Note: the PDK is modified. The flow below ran on ASAP7 with modified .lib files, in which the cells' delays, pin capacitances and power were randomly rescaled. The results are therefore not those of the original ASAP7. The other PDK files (.lef, .gds, wire RC) are unchanged.

### src/rtl/pulse_interval_capture.sv
// Measures clk cycles between rising edges of an async pulse; result visible 3 clks after the sampled rise.
// valid/ready output; an unaccepted result is overwritten by the next one and flagged via sticky overrun.
module pulse_interval_capture #(
  parameter int Width   = 16,
  parameter int Timeout = 50000
) (
  input  logic             clk,
  input  logic             reset,
  input  logic             en,
  input  logic             pulse_in,
  output logic [Width-1:0] period,
  output logic             valid,
  input  logic             ready,
  output logic             timeout,
  output logic             overrun
);

  typedef enum logic [1:0] {IDLE, ARM, MEASURE} state_t;

  localparam logic [Width-1:0] TimeoutVal = Width'(Timeout);
  localparam logic [Width-1:0] One        = Width'(1);

  state_t           state, state_d;
  logic             s1_q, s2_q, s3_q;
  logic [Width-1:0] cnt_q, cnt_d;
  logic [Width-1:0] period_q, period_d;
  logic             valid_q, valid_d;
  logic             timeout_q, timeout_d;
  logic             overrun_q, overrun_d;
  logic             edge_det;
  logic             new_res;
  logic [Width-1:0] res_val;

  // s1/s2 form the synchronizer; s3 only exists to detect the rising edge of s2
  assign edge_det = s2_q & ~s3_q;

  always_comb begin
    state_d   = state;
    cnt_d     = cnt_q;
    period_d  = period_q;
    valid_d   = valid_q;
    timeout_d = timeout_q;
    overrun_d = overrun_q;
    new_res   = 1'b0;
    res_val   = '0;
    if (!en) begin
      state_d   = IDLE;
      cnt_d     = '0;
      valid_d   = 1'b0;
      timeout_d = 1'b0;
      overrun_d = 1'b0;
    end else begin
      case (state)
        IDLE: begin
          cnt_d   = '0;
          state_d = ARM;
        end
        ARM: begin
          if (edge_det) begin
            cnt_d     = One;
            timeout_d = 1'b0;
            state_d   = MEASURE;
          end
        end
        MEASURE: begin
          if (edge_det) begin
            new_res   = 1'b1;
            res_val   = cnt_q;
            cnt_d     = One;
            timeout_d = 1'b0;
          end else if (cnt_q == TimeoutVal) begin
            // period 0 signals a stalled source
            new_res   = 1'b1;
            res_val   = '0;
            timeout_d = 1'b1;
            cnt_d     = '0;
            state_d   = ARM;
          end else begin
            cnt_d = cnt_q + One;
          end
        end
        default: state_d = IDLE;
      endcase
      if (new_res) begin
        period_d = res_val;
        valid_d  = 1'b1;
        if (valid_q && !ready) overrun_d = 1'b1;
      end else if (valid_q && ready) begin
        valid_d = 1'b0;
      end
    end
  end

  always_ff @(posedge clk) begin
    if (!reset) begin
      state     <= IDLE;
      s1_q      <= 1'b0;
      s2_q      <= 1'b0;
      s3_q      <= 1'b0;
      cnt_q     <= '0;
      period_q  <= '0;
      valid_q   <= 1'b0;
      timeout_q <= 1'b0;
      overrun_q <= 1'b0;
    end else begin
      state     <= state_d;
      s1_q      <= pulse_in;
      s2_q      <= s1_q;
      s3_q      <= s2_q;
      cnt_q     <= cnt_d;
      period_q  <= period_d;
      valid_q   <= valid_d;
      timeout_q <= timeout_d;
      overrun_q <= overrun_d;
    end
  end

  assign period  = period_q;
  assign valid   = valid_q;
  assign timeout = timeout_q;
  assign overrun = overrun_q;

endmodule

### config.mk
export PLATFORM = asap7
export DESIGN_NAME = pulse_interval_capture
export DESIGN_NICKNAME = d
export VERILOG_FILES = /design/src/rtl/pulse_interval_capture.sv
export SDC_FILE = /design/constraint.sdc
export NUM_CORES = 1
export LEC_CHECK = 0
export BUFFER_PORTS_ARGS = -buffer_cell BUFx2_ASAP7_75t_R
export CELL_PAD_IN_SITES_DETAIL_PLACEMENT = 1
export CELL_PAD_IN_SITES_GLOBAL_PLACEMENT = 1
export CORE_MARGIN = 2
export CORE_UTILIZATION = 49
export CORNER = WC
export CTS_CLUSTER_SIZE = 20
export DETAILED_ROUTE_END_ITERATION = 12
export HOLD_SLACK_MARGIN = 12.0
export PLACE_DENSITY = 0.95
export SKIP_CTS_REPAIR_TIMING = 1
export SYNTH_ARGS = -nofsm -noshare
export SYNTH_HDL_FRONTEND = slang
export SYNTH_SLANG_ARGS = --single-unit
export WC_NLDM_LIB_FILES = /design/modified/asap7sc7p5t_AO_RVT_SS_nldm_211120.lib /design/modified/asap7sc7p5t_INVBUF_RVT_SS_nldm_220122.lib /design/modified/asap7sc7p5t_OA_RVT_SS_nldm_211120.lib /design/modified/asap7sc7p5t_SIMPLE_RVT_SS_nldm_211120.lib /design/modified/asap7sc7p5t_SEQ_RVT_SS_nldm_220123.lib
### constraint.sdc
# times in ps, capacitances in fF
create_clock -name clk -period 895 [get_ports clk]
set_input_delay 179 -clock clk [delete_from_list [all_inputs] [get_ports clk]]
set_output_delay 179 -clock clk [all_outputs]
set_load 3 [all_outputs]
### asap7_excerpts/config.mk
# Excerpt of asap7/config.mk
# A value set with ?= is a default, which the design's own settings replace.
export DONT_USE_CELLS          = *x1p*_ASAP7* *xp*_ASAP7*
export DONT_USE_CELLS          += SDF* ICG*
export IO_PLACER_H             ?= M4
export IO_PLACER_V             ?= M5
export MIN_ROUTING_LAYER       ?= M2
export MIN_CLK_ROUTING_LAYER   ?= M4
export MAX_ROUTING_LAYER       ?= M7
### asap7_excerpts/tech.lef
# Excerpt of asap7/lef/asap7_tech_1x_201209.lef
LAYER M1
  TYPE ROUTING ;
  DIRECTION VERTICAL ;
  PITCH 0.036 ;
  WIDTH 0.018 ;
END M1
LAYER M2
  TYPE ROUTING ;
  DIRECTION HORIZONTAL ;
  WIDTH 0.018 ;
  PITCH 0.045 0.036 ;
END M2
LAYER M3
  TYPE ROUTING ;
  DIRECTION VERTICAL ;
  PITCH 0.036 ;
  WIDTH 0.018 ;
END M3
LAYER M4
  TYPE ROUTING ;
  DIRECTION HORIZONTAL ;
  PITCH 0.048 ;
  WIDTH 0.024 ;
END M4
LAYER M5
  TYPE ROUTING ;
  DIRECTION VERTICAL ;
  PITCH 0.048 ;
  WIDTH 0.024 ;
END M5
LAYER M6
  TYPE ROUTING ;
  DIRECTION HORIZONTAL ;
  PITCH 0.064 ;
  WIDTH 0.032 ;
END M6
LAYER M7
  TYPE ROUTING ;
  DIRECTION VERTICAL ;
  PITCH 0.064 ;
  WIDTH 0.032 ;
  TYPE ROUTING ;
  DIRECTION VERTICAL ;
END M7
# Excerpt of asap7/lef/asap7sc7p5t_28_R_1x_220121a.lef
SITE asap7sc7p5t
  CLASS CORE ;
  SIZE 0.054 BY 0.270 ;
END asap7sc7p5t
### asap7_excerpts/setRC.tcl
# Excerpt of asap7/setRC.tcl
# Resistance in kohm and capacitance in fF, per um of wire. Final timing uses extracted values instead.
set_layer_rc -layer M2 -resistance 4.62311E-02 -capacitance 1.84542E-01
set_layer_rc -layer M3 -resistance 3.63251E-02 -capacitance 1.53955E-01
set_layer_rc -layer M4 -resistance 2.03083E-02 -capacitance 1.89434E-01
set_layer_rc -layer M5 -resistance 1.93005E-02 -capacitance 1.71593E-01
set_layer_rc -layer M6 -resistance 1.18619E-02 -capacitance 1.76146E-01
set_layer_rc -layer M7 -resistance 1.25311E-02 -capacitance 1.47030E-01
set_wire_rc -signal -resistance 3.23151E-02 -capacitance 1.73323E-01
set_wire_rc -clock -resistance 5.13971E-02 -capacitance 1.44549E-01
### asap7_excerpts/modified/cells.lib
/* modified .lib (not the original values) */
/* Excerpt of the modified library that the flow read. Cells: for some kinds of gate, the type with
   the most instances after synthesis of the first run. It also covers part of the worst setup path
   after synthesis of the first run. Delay tables are given for some arcs of that path, cut to the
   rows and columns near its slews and loads. Further tables are examples, with their first few
   index points only. All files have the units and conditions of the first. Everything else is left
   out. */
/* /design/modified/asap7sc7p5t_AO_RVT_SS_nldm_211120.lib (modified) */
library (asap7sc7p5t_AO_RVT_SS_nldm_211120) {
  delay_model : table_lookup;
  capacitive_load_unit (1,ff);
  leakage_power_unit : "1pW";
  time_unit : "1ps";
  voltage_unit : "1V";
  nom_voltage : 0.63;
  lu_table_template (delay_template_7x7_x1) {
    variable_1 : input_net_transition;
    variable_2 : total_output_net_capacitance;
  }
  cell (AO32x1_ASAP7_75t_R) {
    area : 0.11664;
    leakage_power () {
      value : 1506.5;
    }
    pin (Y) {
      direction : output;
      function : "(A1 * A2 * A3) + (B1 * B2)";
      max_capacitance : 46.08;
      timing () {
        related_pin : "A1";
        timing_sense : positive_unate;
        timing_type : combinational;
        cell_rise (delay_template_7x7_x1) {
          index_1 ("5, 10, 20");
          index_2 ("0.72, 1.44");
          values ( \
            "27.8849, 32.9529", \
            "29.0579, 34.139", \
            "31.6955, 36.7662" \
          );
        }
      }
    }
    pin (A1) {
      direction : input;
      capacitance : 0.537025;
      rise_capacitance : 0.533722;
      fall_capacitance : 0.537025;
    }
    pin (A2) {
      direction : input;
      capacitance : 0.440282;
      rise_capacitance : 0.440282;
      fall_capacitance : 0.437198;
    }
    pin (A3) {
      direction : input;
      capacitance : 0.495827;
      rise_capacitance : 0.495827;
      fall_capacitance : 0.491434;
    }
    pin (B1) {
      direction : input;
      capacitance : 0.477701;
      rise_capacitance : 0.477701;
      fall_capacitance : 0.477431;
    }
    pin (B2) {
      direction : input;
      capacitance : 0.429058;
      rise_capacitance : 0.429058;
      fall_capacitance : 0.42424;
    }
  }
}
/* /design/modified/asap7sc7p5t_INVBUF_RVT_SS_nldm_220122.lib (modified) */
library (asap7sc7p5t_INVBUF_RVT_SS_nldm_211120) {
  lu_table_template (delay_template_7x7_x1) {
    variable_1 : input_net_transition;
    variable_2 : total_output_net_capacitance;
  }
  cell (BUFx2_ASAP7_75t_R) {
    area : 0.0729;
    leakage_power () {
      value : 1357.85;
    }
    pin (Y) {
      direction : output;
      function : "A";
      max_capacitance : 92.16;
      timing () {
        related_pin : "A";
        timing_sense : positive_unate;
        timing_type : combinational;
        cell_fall (delay_template_7x7_x1) {
          index_1 ("5, 10, 20, 40, 80, 160");
          index_2 ("5.76, 11.52");
          values ( \
            "38.2251, 51.9637", \
            "39.7909, 53.5435", \
            "43.2318, 57.0087", \
            "49.8886, 63.5226", \
            "61.0115, 74.8632", \
            "75.7072, 89.9157" \
          );
        }
      }
    }
    pin (A) {
      direction : input;
      capacitance : 0.4052;
      rise_capacitance : 0.4052;
      fall_capacitance : 0.4051;
    }
  }
  cell (INVx1_ASAP7_75t_R) {
    area : 0.04374;
    leakage_power () {
      value : 1074.88;
    }
    pin (Y) {
      direction : output;
      function : "!A";
      max_capacitance : 46.08;
      timing () {
        related_pin : "A";
        timing_sense : negative_unate;
        timing_type : combinational;
        cell_fall (delay_template_7x7_x1) {
          index_1 ("5, 10");
          index_2 ("0.72, 1.44, 2.88");
          values ( \
            "4.53643, 6.51823, 10.4216", \
            "5.62156, 7.546, 11.4864" \
          );
        }
      }
    }
    pin (A) {
      direction : input;
      capacitance : 0.538252;
      rise_capacitance : 0.538252;
      fall_capacitance : 0.537644;
    }
  }
}
/* /design/modified/asap7sc7p5t_OA_RVT_SS_nldm_211120.lib (modified) */
library (asap7sc7p5t_OA_RVT_SS_nldm_211120) {
  lu_table_template (delay_template_7x7_x1) {
    variable_1 : input_net_transition;
    variable_2 : total_output_net_capacitance;
  }
  power_lut_template (power_template_7x7_x1) {
    variable_1 : input_transition_time;
    variable_2 : total_output_net_capacitance;
  }
  cell (OA21x2_ASAP7_75t_R) {
    area : 0.10206;
    leakage_power () {
      value : 1921.67;
    }
    pin (Y) {
      direction : output;
      function : "(A1 * B) + (A2 * B)";
      max_capacitance : 92.16;
      timing () {
        related_pin : "A1";
        timing_sense : positive_unate;
        timing_type : combinational;
        cell_rise (delay_template_7x7_x1) {
          index_1 ("10, 20, 40");
          index_2 ("1.44, 2.88");
          values ( \
            "17.4506, 20.6462", \
            "19.3494, 22.5298", \
            "22.9472, 26.1164" \
          );
        }
      }
      internal_power () {
        related_pin : "B";
        when : "(!A1 * A2)";
        rise_power (power_template_7x7_x1) {
          index_1 ("5, 10");
          index_2 ("1.44, 2.88");
          values ( \
            "0.209234, 0.218426", \
            "0.206307, 0.215174" \
          );
        }
      }
    }
    pin (A1) {
      direction : input;
      capacitance : 0.487355;
      rise_capacitance : 0.482914;
      fall_capacitance : 0.487355;
    }
    pin (A2) {
      direction : input;
      capacitance : 0.515778;
      rise_capacitance : 0.515778;
      fall_capacitance : 0.515038;
    }
    pin (B) {
      direction : input;
      capacitance : 0.505028;
      rise_capacitance : 0.505028;
      fall_capacitance : 0.49927;
    }
  }
}
/* /design/modified/asap7sc7p5t_SIMPLE_RVT_SS_nldm_211120.lib (modified) */
library (asap7sc7p5t_SIMPLE_RVT_SS_nldm_211120) {
  lu_table_template (delay_template_7x7_x1) {
    variable_1 : input_net_transition;
    variable_2 : total_output_net_capacitance;
  }
  power_lut_template (power_template_7x7_x1) {
    variable_1 : input_transition_time;
    variable_2 : total_output_net_capacitance;
  }
  cell (AND2x4_ASAP7_75t_R) {
    area : 0.1458;
    leakage_power () {
      value : 4878.27;
    }
    pin (Y) {
      direction : output;
      function : "(A * B)";
      max_capacitance : 184.32;
      timing () {
        related_pin : "A";
        timing_sense : positive_unate;
        timing_type : combinational;
        cell_rise (delay_template_7x7_x1) {
          index_1 ("5, 10");
          index_2 ("2.88, 5.76, 11.52");
          values ( \
            "17.8047, 21.4648, 27.936", \
            "18.7248, 22.3751, 28.8543" \
          );
        }
      }
    }
    pin (A) {
      direction : input;
      capacitance : 0.924229;
      rise_capacitance : 0.924229;
      fall_capacitance : 0.905268;
    }
    pin (B) {
      direction : input;
      capacitance : 0.887427;
      rise_capacitance : 0.886904;
      fall_capacitance : 0.887427;
    }
  }
  cell (NAND2x1_ASAP7_75t_R) {
    area : 0.08748;
    leakage_power () {
      value : 1111.69;
    }
    pin (Y) {
      direction : output;
      function : "(!A) + (!B)";
      max_capacitance : 46.08;
      timing () {
        related_pin : "A";
        timing_sense : negative_unate;
        timing_type : combinational;
        cell_rise (delay_template_7x7_x1) {
          index_1 ("5, 10, 20");
          index_2 ("0.72, 1.44");
          values ( \
            "14.3414, 18.8888", \
            "15.9167, 20.5032", \
            "19.3061, 23.8648" \
          );
        }
      }
    }
    pin (A) {
      direction : input;
      capacitance : 0.82316;
      rise_capacitance : 0.82316;
      fall_capacitance : 0.794254;
    }
    pin (B) {
      direction : input;
      capacitance : 0.822755;
      rise_capacitance : 0.822673;
      fall_capacitance : 0.822755;
    }
  }
  cell (NOR2x1_ASAP7_75t_R) {
    area : 0.08748;
    leakage_power () {
      value : 1068.5;
    }
    pin (Y) {
      direction : output;
      function : "(!A * !B)";
      max_capacitance : 46.08;
      timing () {
        related_pin : "B";
        timing_sense : negative_unate;
        timing_type : combinational;
        cell_rise (delay_template_7x7_x1) {
          index_1 ("40, 80, 160");
          index_2 ("0.72, 1.44");
          values ( \
            "17.2143, 22.564", \
            "21.3497, 28.3858", \
            "25.9543, 35.5526" \
          );
        }
      }
      internal_power () {
        related_pin : "B";
        rise_power (power_template_7x7_x1) {
          index_1 ("5, 10");
          index_2 ("0.72, 1.44");
          values ( \
            "0.214876, 0.218003", \
            "0.209114, 0.212866" \
          );
        }
      }
    }
    pin (A) {
      direction : input;
      capacitance : 1.11884;
      rise_capacitance : 1.08658;
      fall_capacitance : 1.11884;
    }
    pin (B) {
      direction : input;
      capacitance : 1.13723;
      rise_capacitance : 1.13723;
      fall_capacitance : 1.13518;
    }
  }
  cell (OR2x2_ASAP7_75t_R) {
    area : 0.08748;
    pin (Y) {
      direction : output;
      function : "(A) + (B)";
      max_capacitance : 92.16;
      timing () {
        related_pin : "B";
        timing_sense : positive_unate;
        timing_type : combinational;
        cell_fall (delay_template_7x7_x1) {
          index_1 ("20, 40");
          index_2 ("1.44, 2.88, 5.76");
          values ( \
            "30.26, 34.3428, 41.0597", \
            "35.1282, 39.1787, 45.86" \
          );
        }
      }
    }
    pin (A) {
      direction : input;
      capacitance : 0.439922;
      rise_capacitance : 0.432118;
      fall_capacitance : 0.439922;
    }
    pin (B) {
      direction : input;
      capacitance : 0.452744;
      rise_capacitance : 0.452744;
      fall_capacitance : 0.451808;
    }
  }
  cell (OR3x1_ASAP7_75t_R) {
    area : 0.08748;
    pin (Y) {
      direction : output;
      function : "(A) + (B) + (C)";
      max_capacitance : 46.08;
      timing () {
        related_pin : "C";
        timing_sense : positive_unate;
        timing_type : combinational;
        cell_fall (delay_template_7x7_x1) {
          index_1 ("5, 10, 20");
          index_2 ("2.88, 5.76, 11.52");
          values ( \
            "44.998, 57.0789, 79.4001", \
            "45.9117, 57.9928, 80.3135", \
            "47.4546, 59.5296, 81.8641" \
          );
        }
      }
    }
    pin (A) {
      direction : input;
      capacitance : 0.510736;
      rise_capacitance : 0.510736;
      fall_capacitance : 0.510048;
    }
    pin (B) {
      direction : input;
      capacitance : 0.47514;
      rise_capacitance : 0.469007;
      fall_capacitance : 0.47514;
    }
    pin (C) {
      direction : input;
      capacitance : 0.475624;
      rise_capacitance : 0.467316;
      fall_capacitance : 0.475624;
    }
  }
  cell (OR4x1_ASAP7_75t_R) {
    area : 0.10206;
    leakage_power () {
      value : 1208.55;
    }
    pin (Y) {
      direction : output;
      function : "(A) + (B) + (C) + (D)";
      max_capacitance : 46.08;
    }
    pin (A) {
      direction : input;
      capacitance : 0.515209;
      rise_capacitance : 0.515209;
      fall_capacitance : 0.512588;
    }
    pin (B) {
      direction : input;
      capacitance : 0.474188;
      rise_capacitance : 0.468237;
      fall_capacitance : 0.474188;
    }
    pin (C) {
      direction : input;
      capacitance : 0.470443;
      rise_capacitance : 0.463091;
      fall_capacitance : 0.470443;
    }
    pin (D) {
      direction : input;
      capacitance : 0.4882;
      rise_capacitance : 0.479221;
      fall_capacitance : 0.4882;
    }
  }
  cell (XNOR2x2_ASAP7_75t_R) {
    area : 0.16038;
    leakage_power () {
      value : 2755.17;
    }
    pin (Y) {
      direction : output;
      function : "(A * B) + (!A * !B)";
      max_capacitance : 92.16;
      timing () {
        related_pin : "A";
        timing_sense : positive_unate;
        timing_type : combinational;
        when : "B";
        cell_rise (delay_template_7x7_x1) {
          index_1 ("5, 10");
          index_2 ("1.44, 2.88, 5.76");
          values ( \
            "21.5914, 25.576, 32.4609", \
            "22.4874, 26.4735, 33.359" \
          );
        }
      }
    }
    pin (A) {
      direction : input;
      capacitance : 0.875125;
      rise_capacitance : 0.874336;
      fall_capacitance : 0.875125;
    }
    pin (B) {
      direction : input;
      capacitance : 0.833027;
      rise_capacitance : 0.833027;
      fall_capacitance : 0.750439;
    }
  }
}
/* /design/modified/asap7sc7p5t_SEQ_RVT_SS_nldm_220123.lib (modified) */
library (asap7sc7p5t_SEQ_RVT_SS_nldm_220123) {
  lu_table_template (delay_template_7x7) {
    variable_1 : input_net_transition;
    variable_2 : total_output_net_capacitance;
  }
  power_lut_template (passive_power_template_7x1) {
    variable_1 : input_transition_time;
  }
  cell (DFFHQNx1_ASAP7_75t_R) {
    area : 0.2916;
    leakage_power () {
      value : 2927.86;
    }
    pin (QN) {
      direction : output;
      function : "IQN";
      max_capacitance : 46.08;
      timing () {
        related_pin : "CLK";
        timing_sense : non_unate;
        timing_type : rising_edge;
        cell_rise (delay_template_7x7) {
          index_1 ("5, 10");
          index_2 ("0.72, 1.44");
          values ( \
            "47.5365, 52.8089", \
            "48.7833, 54.0522" \
          );
        }
      }
    }
    pin (CLK) {
      direction : input;
      capacitance : 0.473436;
      rise_capacitance : 0.473361;
      fall_capacitance : 0.473436;
      internal_power () {
        when : "(!D * !QN)";
        fall_power (passive_power_template_7x1) {
          index_1 ("5, 10");
          values ( \
            "0.861987, 0.85797" \
          );
        }
      }
    }
    pin (D) {
      direction : input;
      capacitance : 0.55621;
      rise_capacitance : 0.55621;
      fall_capacitance : 0.549776;
    }
    ff (IQN,IQNN) {
      clocked_on : "CLK";
      next_state : "!D";
    }
  }
}
# results with the modified .lib
## Cells and area after synthesis of the first run, for the excerpt's cell types

Cells by type:

| library cell | number | area of all instances (um^2) |
|---|---|---|
| DFFHQNx1 | 40 | 11.664 |
| INVx1 | 37 | 1.618 |
| OA21x2 | 36 | 3.674 |
| NOR2x1 | 19 | 1.662 |
| BUFx2 | 17 | 1.239 |
| OR4x1 | 13 | 1.327 |
| AND2x4 | 9 | 1.312 |
| OR3x1 | 8 | 0.700 |
| NAND2x1 | 7 | 0.612 |
| XNOR2x2 | 5 | 0.802 |
| AO32x1 | 4 | 0.467 |
| OR2x2 | 1 | 0.087 |
| types not in the excerpt (14) | 42 | 5.045 |
| all cells | 238 | 30.210 |

## Slew, load and delay along the worst setup path after synthesis of the first run

Ideal clock, no wire load.

| launch | value |
|---|---|
| kind | input to register |
| input arrival | 179.0 ps |

Arcs:

| library cell | timing arc | edges | slew at the input (ps) | output load (fF) | cell delay (ps) |
|---|---|---|---|---|---|
| INVx1 | A -> Y | rise -> fall | 0.0 | 0.48 | 2.8 |
| OR3x1 | C -> Y | fall -> fall | 3.7 | 3.78 | 48.5 |
| OR2x2 | B -> Y | fall -> fall | 37.7 | 0.41 | 31.6 |
| BUFx2 | A -> Y | fall -> fall | 9.9 | 7.22 | 43.3 |
| BUFx2 | A -> Y | fall -> fall | 40.4 | 11.35 | 63.2 |
| NOR2x1 | B -> Y | fall -> rise | 59.4 | 0.48 | 17.2 |
| OA21x2 | A1 -> Y | rise -> rise | 22.6 | 0.56 | 17.9 |

| end of the path | value |
|---|---|
| arrival | 403.5 ps |
| required time | 876.6 ps |
| setup slack | 473.1 ps |

# results with the modified .lib
==> impl_metrics.tcl, run 1 <==
set metrics [dict create \
    drt_iter0_markers 56 \
    route.m4.wl_um 27 \
    std_cell_rows 28 \
    grt_pass1_vias 1829 \
    status "finished, final reports clean" \
    multi_input_area_um2 15.3 \
    syn_avg_cell_area_um2 0.127 \
    synthDistinctLibCells 26 \
    final_nets 253 \
    place_ws_ps 405 \
    core_area_um2 58.8 \
    start_util 0.514 \
    cts_tree "built" \
    routed-wl-m3_um 268 \
    ys_seq_area_frac 0.386 \
    finClkSkew_ps 6.58 \
    synth_compound_area_frac 0.179 \
    vias 1958 \
    worstPathMaxFanout 22 \
    htree_levels 2 \
    die_h_um 11.9 \
    grt_start_max_net_pins 23 \
    arrival_ps 468 \
    ys_warn_count 1 \
    synth_comb_area_leader "simple AND/OR/NAND/NOR gates" \
    io_pins 24 \
    synth_common_cells "DFFHQNx1, INVx1, OA21x2" \
    wl_um 537 \
    final_util 0.554 \
    root_buffer "BUFx2" \
    grt_util_all_layers 0.0487 \
    postSynthCellCount 238 \
    gr-total-overflow 0 \
    highest_layer "M5" \
    max_cap_violations 0 \
    drive_gt1_frac 0.402 \
    syn_area_um2 30.2 \
    first_pass_iters 2 \
    worstSetupEndpointType "flop" \
    post-synth-top-count-cell "DFFHQNx1" \
    power.leakage_nw 427 \
    syn_nets 243 \
    slew_headroom 0.414 \
    hp-class "reg -> reg" \
    area_delta_synth_final_pct 7.87 \
    setup_viol 0 \
    clk_path_buf_depth 2 \
    fin_crit_sh 0.463 \
    fmax_mhz 2420 \
    synth-xor-area-share 0.0478 \
    tightest_slew_ps 188 \
    ys_top_cells_by_area "DFFHQNx1, OA21x2, NOR2x1, INVx1, OR4x1" \
    grt_setup_unrepaired "false" \
    setup_ws_ps 481 \
    cts_buffers 5 \
    seqCellArea_um2 11.7 \
    ant_nets 0 \
    synthAdderAreaFrac 0 \
    cts_sinks 40 \
    die_x_um 11.9 \
    io_buffers 23 \
    synth-seq-cells 40 \
    fin_crit_ps 414 \
    synthArstFlopShare 0 \
    gp_congestion 0.565 \
    synth-simple-area-share 0.278 \
    dieArea_um2 140 \
    slew_viol_final 0 \
    clk_pin_slew_ps 54 \
    critPathKind "in -> reg" \
    ir_drop_v 0.000895 \
    routedWlPerCell_um 1.76 \
    routedLengthm2_um 221 \
    holdWs_ps 56.6 \
    grt_pass1_wl_um 882 \
    synth-main-ff-cell "DFFHQNx1" \
    tns_ps 0 \
    hold_viol 0 \
    yosysTopAreaCell "DFFHQNx1" \
    cp-start-kind "input pin" \
    power_density_nw_per_um2 3450 \
    clk_latency_ps 71 \
    route.detailed.drc 0 \
    antenna_cells 0 \
    detailed_place_hpwl_um 415 \
    synth_top_cell_area_share 0.386 \
    vias_per_cell 6.42 \
    fillers 402 \
    required_ps 949 \
]
## per-stage QoR
stage / total power (W) / area, um^2 / std cells
2_1_floorplan: 0.0000856 / 30.2 / 238
3_3_place_gp: 0.0000858 / 31.8 / 297
3_5_place_dp: 0.0000859 / 31.8 / 297
4_1_cts: 0.000113 / 32.6 / 305
5_1_grt: 0.000114 / 32.6 / 305
6_report: 0.000113 / 32.6 / 305
## cell usage in the layout, fill, tap and decap left out, types with 5 or more instances in the layout
cell,Yosys,routed
DFFHQNx1,40,40
INVx1,37,37
OA21x2,36,36
BUFx2,17,28
NOR2x1,19,19
OR4x1,13,13
AND2x4,9,9
OR3x1,8,8
AND2x2,8,8
NAND2x1,7,7
AND3x1,6,6
XNOR2x2,5,5
## metal layers
| layer | up-vias | global-route usage |
|---|---|---|
| M7 | - | 0 |
| M6 | 0 | 0 |
| M5 | 0 | 0.0172 |
| M4 | 20 | 0.0107 |
| M3 | 75 | 0.0990 |
| M2 | 1062 | 0.109 |
| M1 | 801 | - |
## registers in the layout (all words and copies together), names as in the netlist
| register | count |
|---|---|
| valid | 1 |
| state | 2 |
| overrun | 1 |
| s1_q | 1 |
| cnt_q | 16 |
| s3_q | 1 |
| timeout | 1 |
| s2_q | 1 |
| period | 16 |
## final timing paths
path,from,endpoint,slack (ps),depth (start not counted)
worst max-delay path,reset,cnt_q[1],481,5
worst min-delay path,s1_q,s2_q,57,2
worst max register to register,cnt_q[8],cnt_q[3],501,5
worst min register to register,s1_q,s2_q,57,2
## area by class of cell
cell class              instances  share of cell area
inverters                      37              0.0497
repair buffers                 23              0.0515
well taps                      56              0.0501
flip-flops and latches         40               0.358
multi-input cells             141               0.468
clock buffers                   8              0.0228
## power breakdown
part | internal, W | switching, W
clock network | 0.0000172 | 0.0000129
registers | 0.0000792 | 0.000000206
logic | 0.00000106 | 0.00000152
## critical path, cell delays in order
cell and delay (ps):
BUFx2 60, AND2x2 39, AND3x1 30, AO32x1 107
AND3x2 50
## logic make-up after synthesis
group	after synthesis
compound gates	49
xor+xnor	9
buf+inv	57
flops	40
simple gates	83
(Power assumes the default switching activity.)
==> run 2, diff against run 1 <==
--- a/config.mk
+++ b/config.mk
@@ -9,12 +9,12 @@
 export CELL_PAD_IN_SITES_DETAIL_PLACEMENT = 1
 export CELL_PAD_IN_SITES_GLOBAL_PLACEMENT = 1
 export CORE_MARGIN = 2
-export CORE_UTILIZATION = 49
+export CORE_UTILIZATION = 42
 export CORNER = WC
 export CTS_CLUSTER_SIZE = 20
 export DETAILED_ROUTE_END_ITERATION = 12
 export HOLD_SLACK_MARGIN = 12.0
-export PLACE_DENSITY = 0.95
+export PLACE_DENSITY = 0.88
 export SKIP_CTS_REPAIR_TIMING = 1
 export SYNTH_ARGS = -nofsm -noshare
 export SYNTH_HDL_FRONTEND = slang
==> constraint.sdc (replaced) <==
# times in ps, capacitances in fF
create_clock -name clk -period 340 [get_ports clk]
set_input_delay 68 -clock clk [delete_from_list [all_inputs] [get_ports clk]]
set_output_delay 68 -clock clk [all_outputs]
set_load 3 [all_outputs]
# results with the modified .lib
==> run 2 against run 1 <==
Compared with the run above: global-route usage shrank 0.56 points; critical path depth up 1; power rose to 2.6 times the previous value; sequential share of layout area down 1.1 points.
==> impl_metrics.tcl, run 2 (synthesis gave the netlist of run 1 again) <==
set metrics [dict create \
    cts_buffers 5 \
    min_delay_path_depth 3 \
    r2r_cells 6 \
    fillers 487 \
    fmax_mhz 3320 \
    switchingPower_w 0.0000406 \
    drive_gt1_frac 0.427 \
    drt_iter0_markers 31 \
    io_pins 24 \
    slowest_stage "OR5x1" \
    final_common_cell "DFFHQNx1" \
    grt_util_all_layers 0.0430 \
    hold_viol 0 \
    wl_um 520 \
    core_area_um2 68.2 \
    fin_crit_sh 0.885 \
    root_buffer "BUFx2" \
    tightest_slew_ps 123 \
    power.leakage_nw 446 \
    std_cell_rows 30 \
    slew_headroom 0.615 \
    die_x_um 12.5 \
    cp-start-kind "flop" \
    worstPathMaxFanout 7 \
    route.detailed.drc 0 \
    vias 1916 \
    area_delta_synth_final_pct 11.3 \
    p_int_w 0.000250 \
    required_ps 414 \
    clk_path_buf_depth 2 \
    power_density_nw_per_um2 8650 \
    grt_pass1_wl_um 864 \
    max_cap_violations 0 \
    grt_setup_unrepaired "false" \
    dieArea_um2 156 \
    vias_per_cell 5.99 \
    clk_latency_ps 74 \
    swShare 0.139 \
    path_cells "OR2x6, OR5x1, OA31x2, AO32x1, BUFx3, AND2x4" \
    gr-total-overflow 0 \
    comb_power_share 0.028 \
    setup_viol 0 \
    ant_nets 0 \
    finClkSkew_ps 7.60 \
    slew_viol_final 0 \
    final_util 0.493 \
    p_clk_frac 0.253 \
    detailed_place_hpwl_um 415 \
    layout_common_cells "DFFHQNx1, INVx1, OA21x2" \
    tns_ps 0 \
    arrival_ps 374 \
    hp-class "in -> reg" \
    grt_start_max_net_pins 22 \
    status "finished, final reports clean" \
    grt_pass1_vias 1848 \
    ir_drop_v 0.00189 \
    antenna_cells 0 \
    cts_sinks 40 \
    routedWlPerCell_um 1.63 \
    first_pass_iters 2 \
    htree_levels 2 \
    final_nets 264 \
    clk_pin_slew_ps 56 \
    cts_tree "built" \
    critPathKind "reg -> reg" \
    slowest_delay_ps 66 \
    seqPwrFrac 0.719 \
    io_buffers 23 \
    gp_congestion 0.559 \
    die_h_um 12.5 \
    fin_crit_ps 301 \
    worstSetupEndpointType "flop" \
    start_util 0.443 \
]
-- run 2: final cells by class --
type                       instances  area [um^2]  area share
multi-input combinational        141         15.3       0.454
sequential                        40         11.7       0.347
timing repair buffer              34         2.62      0.0781
tap                               60         1.75      0.0520
inverter                          37         1.62      0.0481
clock buffer                       6        0.569      0.0169
clock inverter                     2        0.146     0.00434
-- run 2: power groups by stage --
stage | Sequential (W) | Clock, W | Combinational (W)
2_1_floorplan | 0.000218 | 0 | 0.00000637
3_3_place_gp | 0.000218 | 0 | 0.00000793
3_5_place_dp | 0.000218 | 0 | 0.00000800
4_1_cts | 0.000209 | 0.0000748 | 0.00000800
5_1_grt | 0.000209 | 0.0000783 | 0.00000860
6_report | 0.000209 | 0.0000736 | 0.00000817
-- run 2: path summary, 6_finish.rpt --
kind | from | end | slack [ps]
hold reg to reg | s1_q | s2_q | 57
setup / recovery | cnt_q[9] | cnt_q[14] | 39
setup reg to reg | cnt_q[9] | cnt_q[14] | 39
hold / removal | reset | state[0] | 31
-- run 2: critical path, delay by kind of cell (launching register included) --
kind | cells | cell delay (ps)
buffers and inverters | 1 | 40
flip-flops | 1 | 65
AO/OA/AOI/OAI | 2 | 70
AND/OR/NAND/NOR | 3 | 124
-- run 2: per-layer routing --
metal,global-route usage,vias to the layer above,wire length [um]
M1,-,823,-
M2,0.0980,1014,219
M3,0.0824,61,247
M4,0.0172,18,39
M5,0.0117,0,14
M6,0,0,0
M7,0,-,0
-- run 2: per-stage QoR --
step                      total power (W)  instances  worst slack, ps  cell area (um^2)  hold slack, ps
after floorplan                  0.000225        238             18.0              30.2            56.5
after global placement           0.000226        311             48.3              32.8            57.4
after detailed placement         0.000226        311             45.2              32.8            58.0
after CTS                        0.000292        319             39.1              33.5            10.5
after global routing             0.000296        320             32.3              33.6            25.3
final                            0.000291        320             39.0              33.6            31.3
==> run 3, diff against run 2 <==
--- a/config.mk
+++ b/config.mk
@@ -6,16 +6,13 @@
 export NUM_CORES = 1
 export LEC_CHECK = 0
 export BUFFER_PORTS_ARGS = -buffer_cell BUFx2_ASAP7_75t_R
-export CELL_PAD_IN_SITES_DETAIL_PLACEMENT = 1
-export CELL_PAD_IN_SITES_GLOBAL_PLACEMENT = 1
 export CORE_MARGIN = 2
-export CORE_UTILIZATION = 42
+export CORE_UTILIZATION = 49
 export CORNER = WC
 export CTS_CLUSTER_SIZE = 20
 export DETAILED_ROUTE_END_ITERATION = 12
 export HOLD_SLACK_MARGIN = 12.0
-export PLACE_DENSITY = 0.88
-export SKIP_CTS_REPAIR_TIMING = 1
+export PLACE_DENSITY = 0.84
 export SYNTH_ARGS = -nofsm -noshare
 export SYNTH_HDL_FRONTEND = slang
 export SYNTH_SLANG_ARGS = --single-unit
# results with the modified .lib
==> run 3 against run 2 <==
Compared with the run above: global-route usage is essentially flat; hold slack lost 0.98 ps; fmax shrank 1.7%; core utilization grew 7.6 points; non-clock buffer count is the same; register-to-register slack lost 5 ps; cell count shrank 1.3%; sequential cell count is the same; critical endpoint is now cnt_q[9]; sequential power is essentially flat; clock power shrank 13%.
==> impl_metrics.tcl, run 3 (synthesis gave the netlist of run 1 again) <==
set metrics [dict create \
    start_util 0.514 \
    drt_iter0_markers 70 \
    cp-startpoint "cnt_q[2]" \
    hold_viol 0 \
    root_buffer "BUFx2" \
    r2r-start "cnt_q[2]" \
    clk_path_buf_depth 2 \
    grt_start_max_net_pins 22 \
    required_ps 401 \
    fin_crit_sh 0.901 \
    clk_latency_ps 75 \
    status "finished, final reports clean" \
    fmax_mhz 3270 \
    htree_levels 2 \
    fin_crit_ps 306 \
    grt_setup_unrepaired "false" \
    setup_viol 0 \
    io_buffers 23 \
    grt_pass1_vias 1806 \
    routedWlPerCell_um 1.51 \
    route.detailed.drc 0 \
    highest_layer "M5" \
    cp-start-kind "flop" \
    finClkSkew_ps 7.84 \
    grt_pass1_wl_um 780 \
    cts_buffers 5 \
    vias 1914 \
    antenna_cells 0 \
    tns_ps 0 \
    first_pass_iters 3 \
    place_ws_ps 40.1 \
    slew_viol_final 0 \
    routed-wl-m3_um 230 \
    setup_ws_ps 33.8 \
    drive_gt1_frac 0.427 \
    placedInstanceArea_um2 32.8 \
    grt_util_all_layers 0.0429 \
    gp_congestion 0.532 \
    power.leakage_nw 446 \
    vias_per_cell 6.06 \
    ant_nets 0 \
    max_cap_violations 0 \
    gr-total-overflow 0 \
    hp-class "in -> reg" \
    wl_um 478 \
    cts_resized 0 \
    die_x_um 11.9 \
    arrival_ps 367 \
    std_cell_rows 28 \
    final_common_cell "DFFHQNx1" \
    routedLengthm2_um 190 \
    clk_pin_slew_ps 57 \
    tightest_slew_ps 123 \
    power_density_nw_per_um2 8410 \
    cts_tree "built" \
    final_nets 264 \
    worstSetupEndpointType "flop" \
    min_from "reset" \
    cts_sinks 40 \
    detailed_place_hpwl_um 361 \
    critPathKind "reg -> reg" \
    area_delta_synth_final_pct 10.8 \
    ir_drop_v 0.00185 \
    dieArea_um2 140 \
    slew_headroom 0.615 \
    layout_common_cells "DFFHQNx1, INVx1, OA21x2" \
    worstPathMaxFanout 12 \
    fillers 311 \
    die_h_um 11.9 \
    core_area_um2 58.8 \
    io_pins 24 \
    stdcell_area_um2 33.5 \
    route.m4.wl_um 38 \
]
[run 3: cell types whose count changed in the layout (fill, tap and decap cells not counted)]
cell    previous run  this run
BUFx10             1         0
INVx3              2         1
INVx4              0         1
BUFx6f             0         1
[run 3: worst paths after layout]
path,end,slack (ps),cells after the start
worst max-delay path,cnt_q[9],34,4
worst min-delay path,state[0],30,3
worst max register to register,cnt_q[9],34,4
worst min register to register,s2_q,56,2
[run 3: through the flow]
stage          hold slack [ps]   util  total power [W]  cells
6_report                  30.3  0.569         0.000281    316
5_1_grt                   24.3  0.569         0.000286    316
4_1_cts                   27.6  0.569         0.000283    316
3_5_place_dp              57.5  0.558         0.000226    307
3_3_place_gp              56.8  0.558         0.000226    307
2_1_floorplan             56.5      -         0.000225    238
[run 3: worst max-delay path, stage by stage, from the launching register on]
cell and delay, ps:
DFFHQNx1 85, OR4x1 84, OR5x1 69, XOR2x2 36, AND2x4 16
[run 3: final cells by class]
cell class	instances	area, um^2	area share
multi-input combinational	141	15.3	0.456
sequential	40	11.7	0.349
timing repair buffer	34	2.68	0.0802
tap	56	1.63	0.0488
inverter	37	1.62	0.0484
clock buffer	6	0.452	0.0135
clock inverter	2	0.160	0.00479
[run 3: where the power goes]
| part | total (W) | internal [W] | switching, W | leakage [nW] |
|---|---|---|---|---|
| registers | 0.000209 | 0.000209 | 0.000000474 | 94.0 |
| clock network | 0.0000641 | 0.0000274 | 0.0000367 | 8.18 |
| logic | 0.00000810 | 0.00000378 | 0.00000397 | 344 |
[run 3: repair_timing]
action	4_1_cts	5_1_grt
hold buffers	1	0
endpoints found under the hold margin	1	0
setup buffers	0	0
[run 3: routing by layer]
metal	vias up	global-route usage
M1	823	-
M2	988	0.0890
M3	83	0.0873
M4	20	0.0118
M5	0	0.0205
M6	0	0
M7	-	0
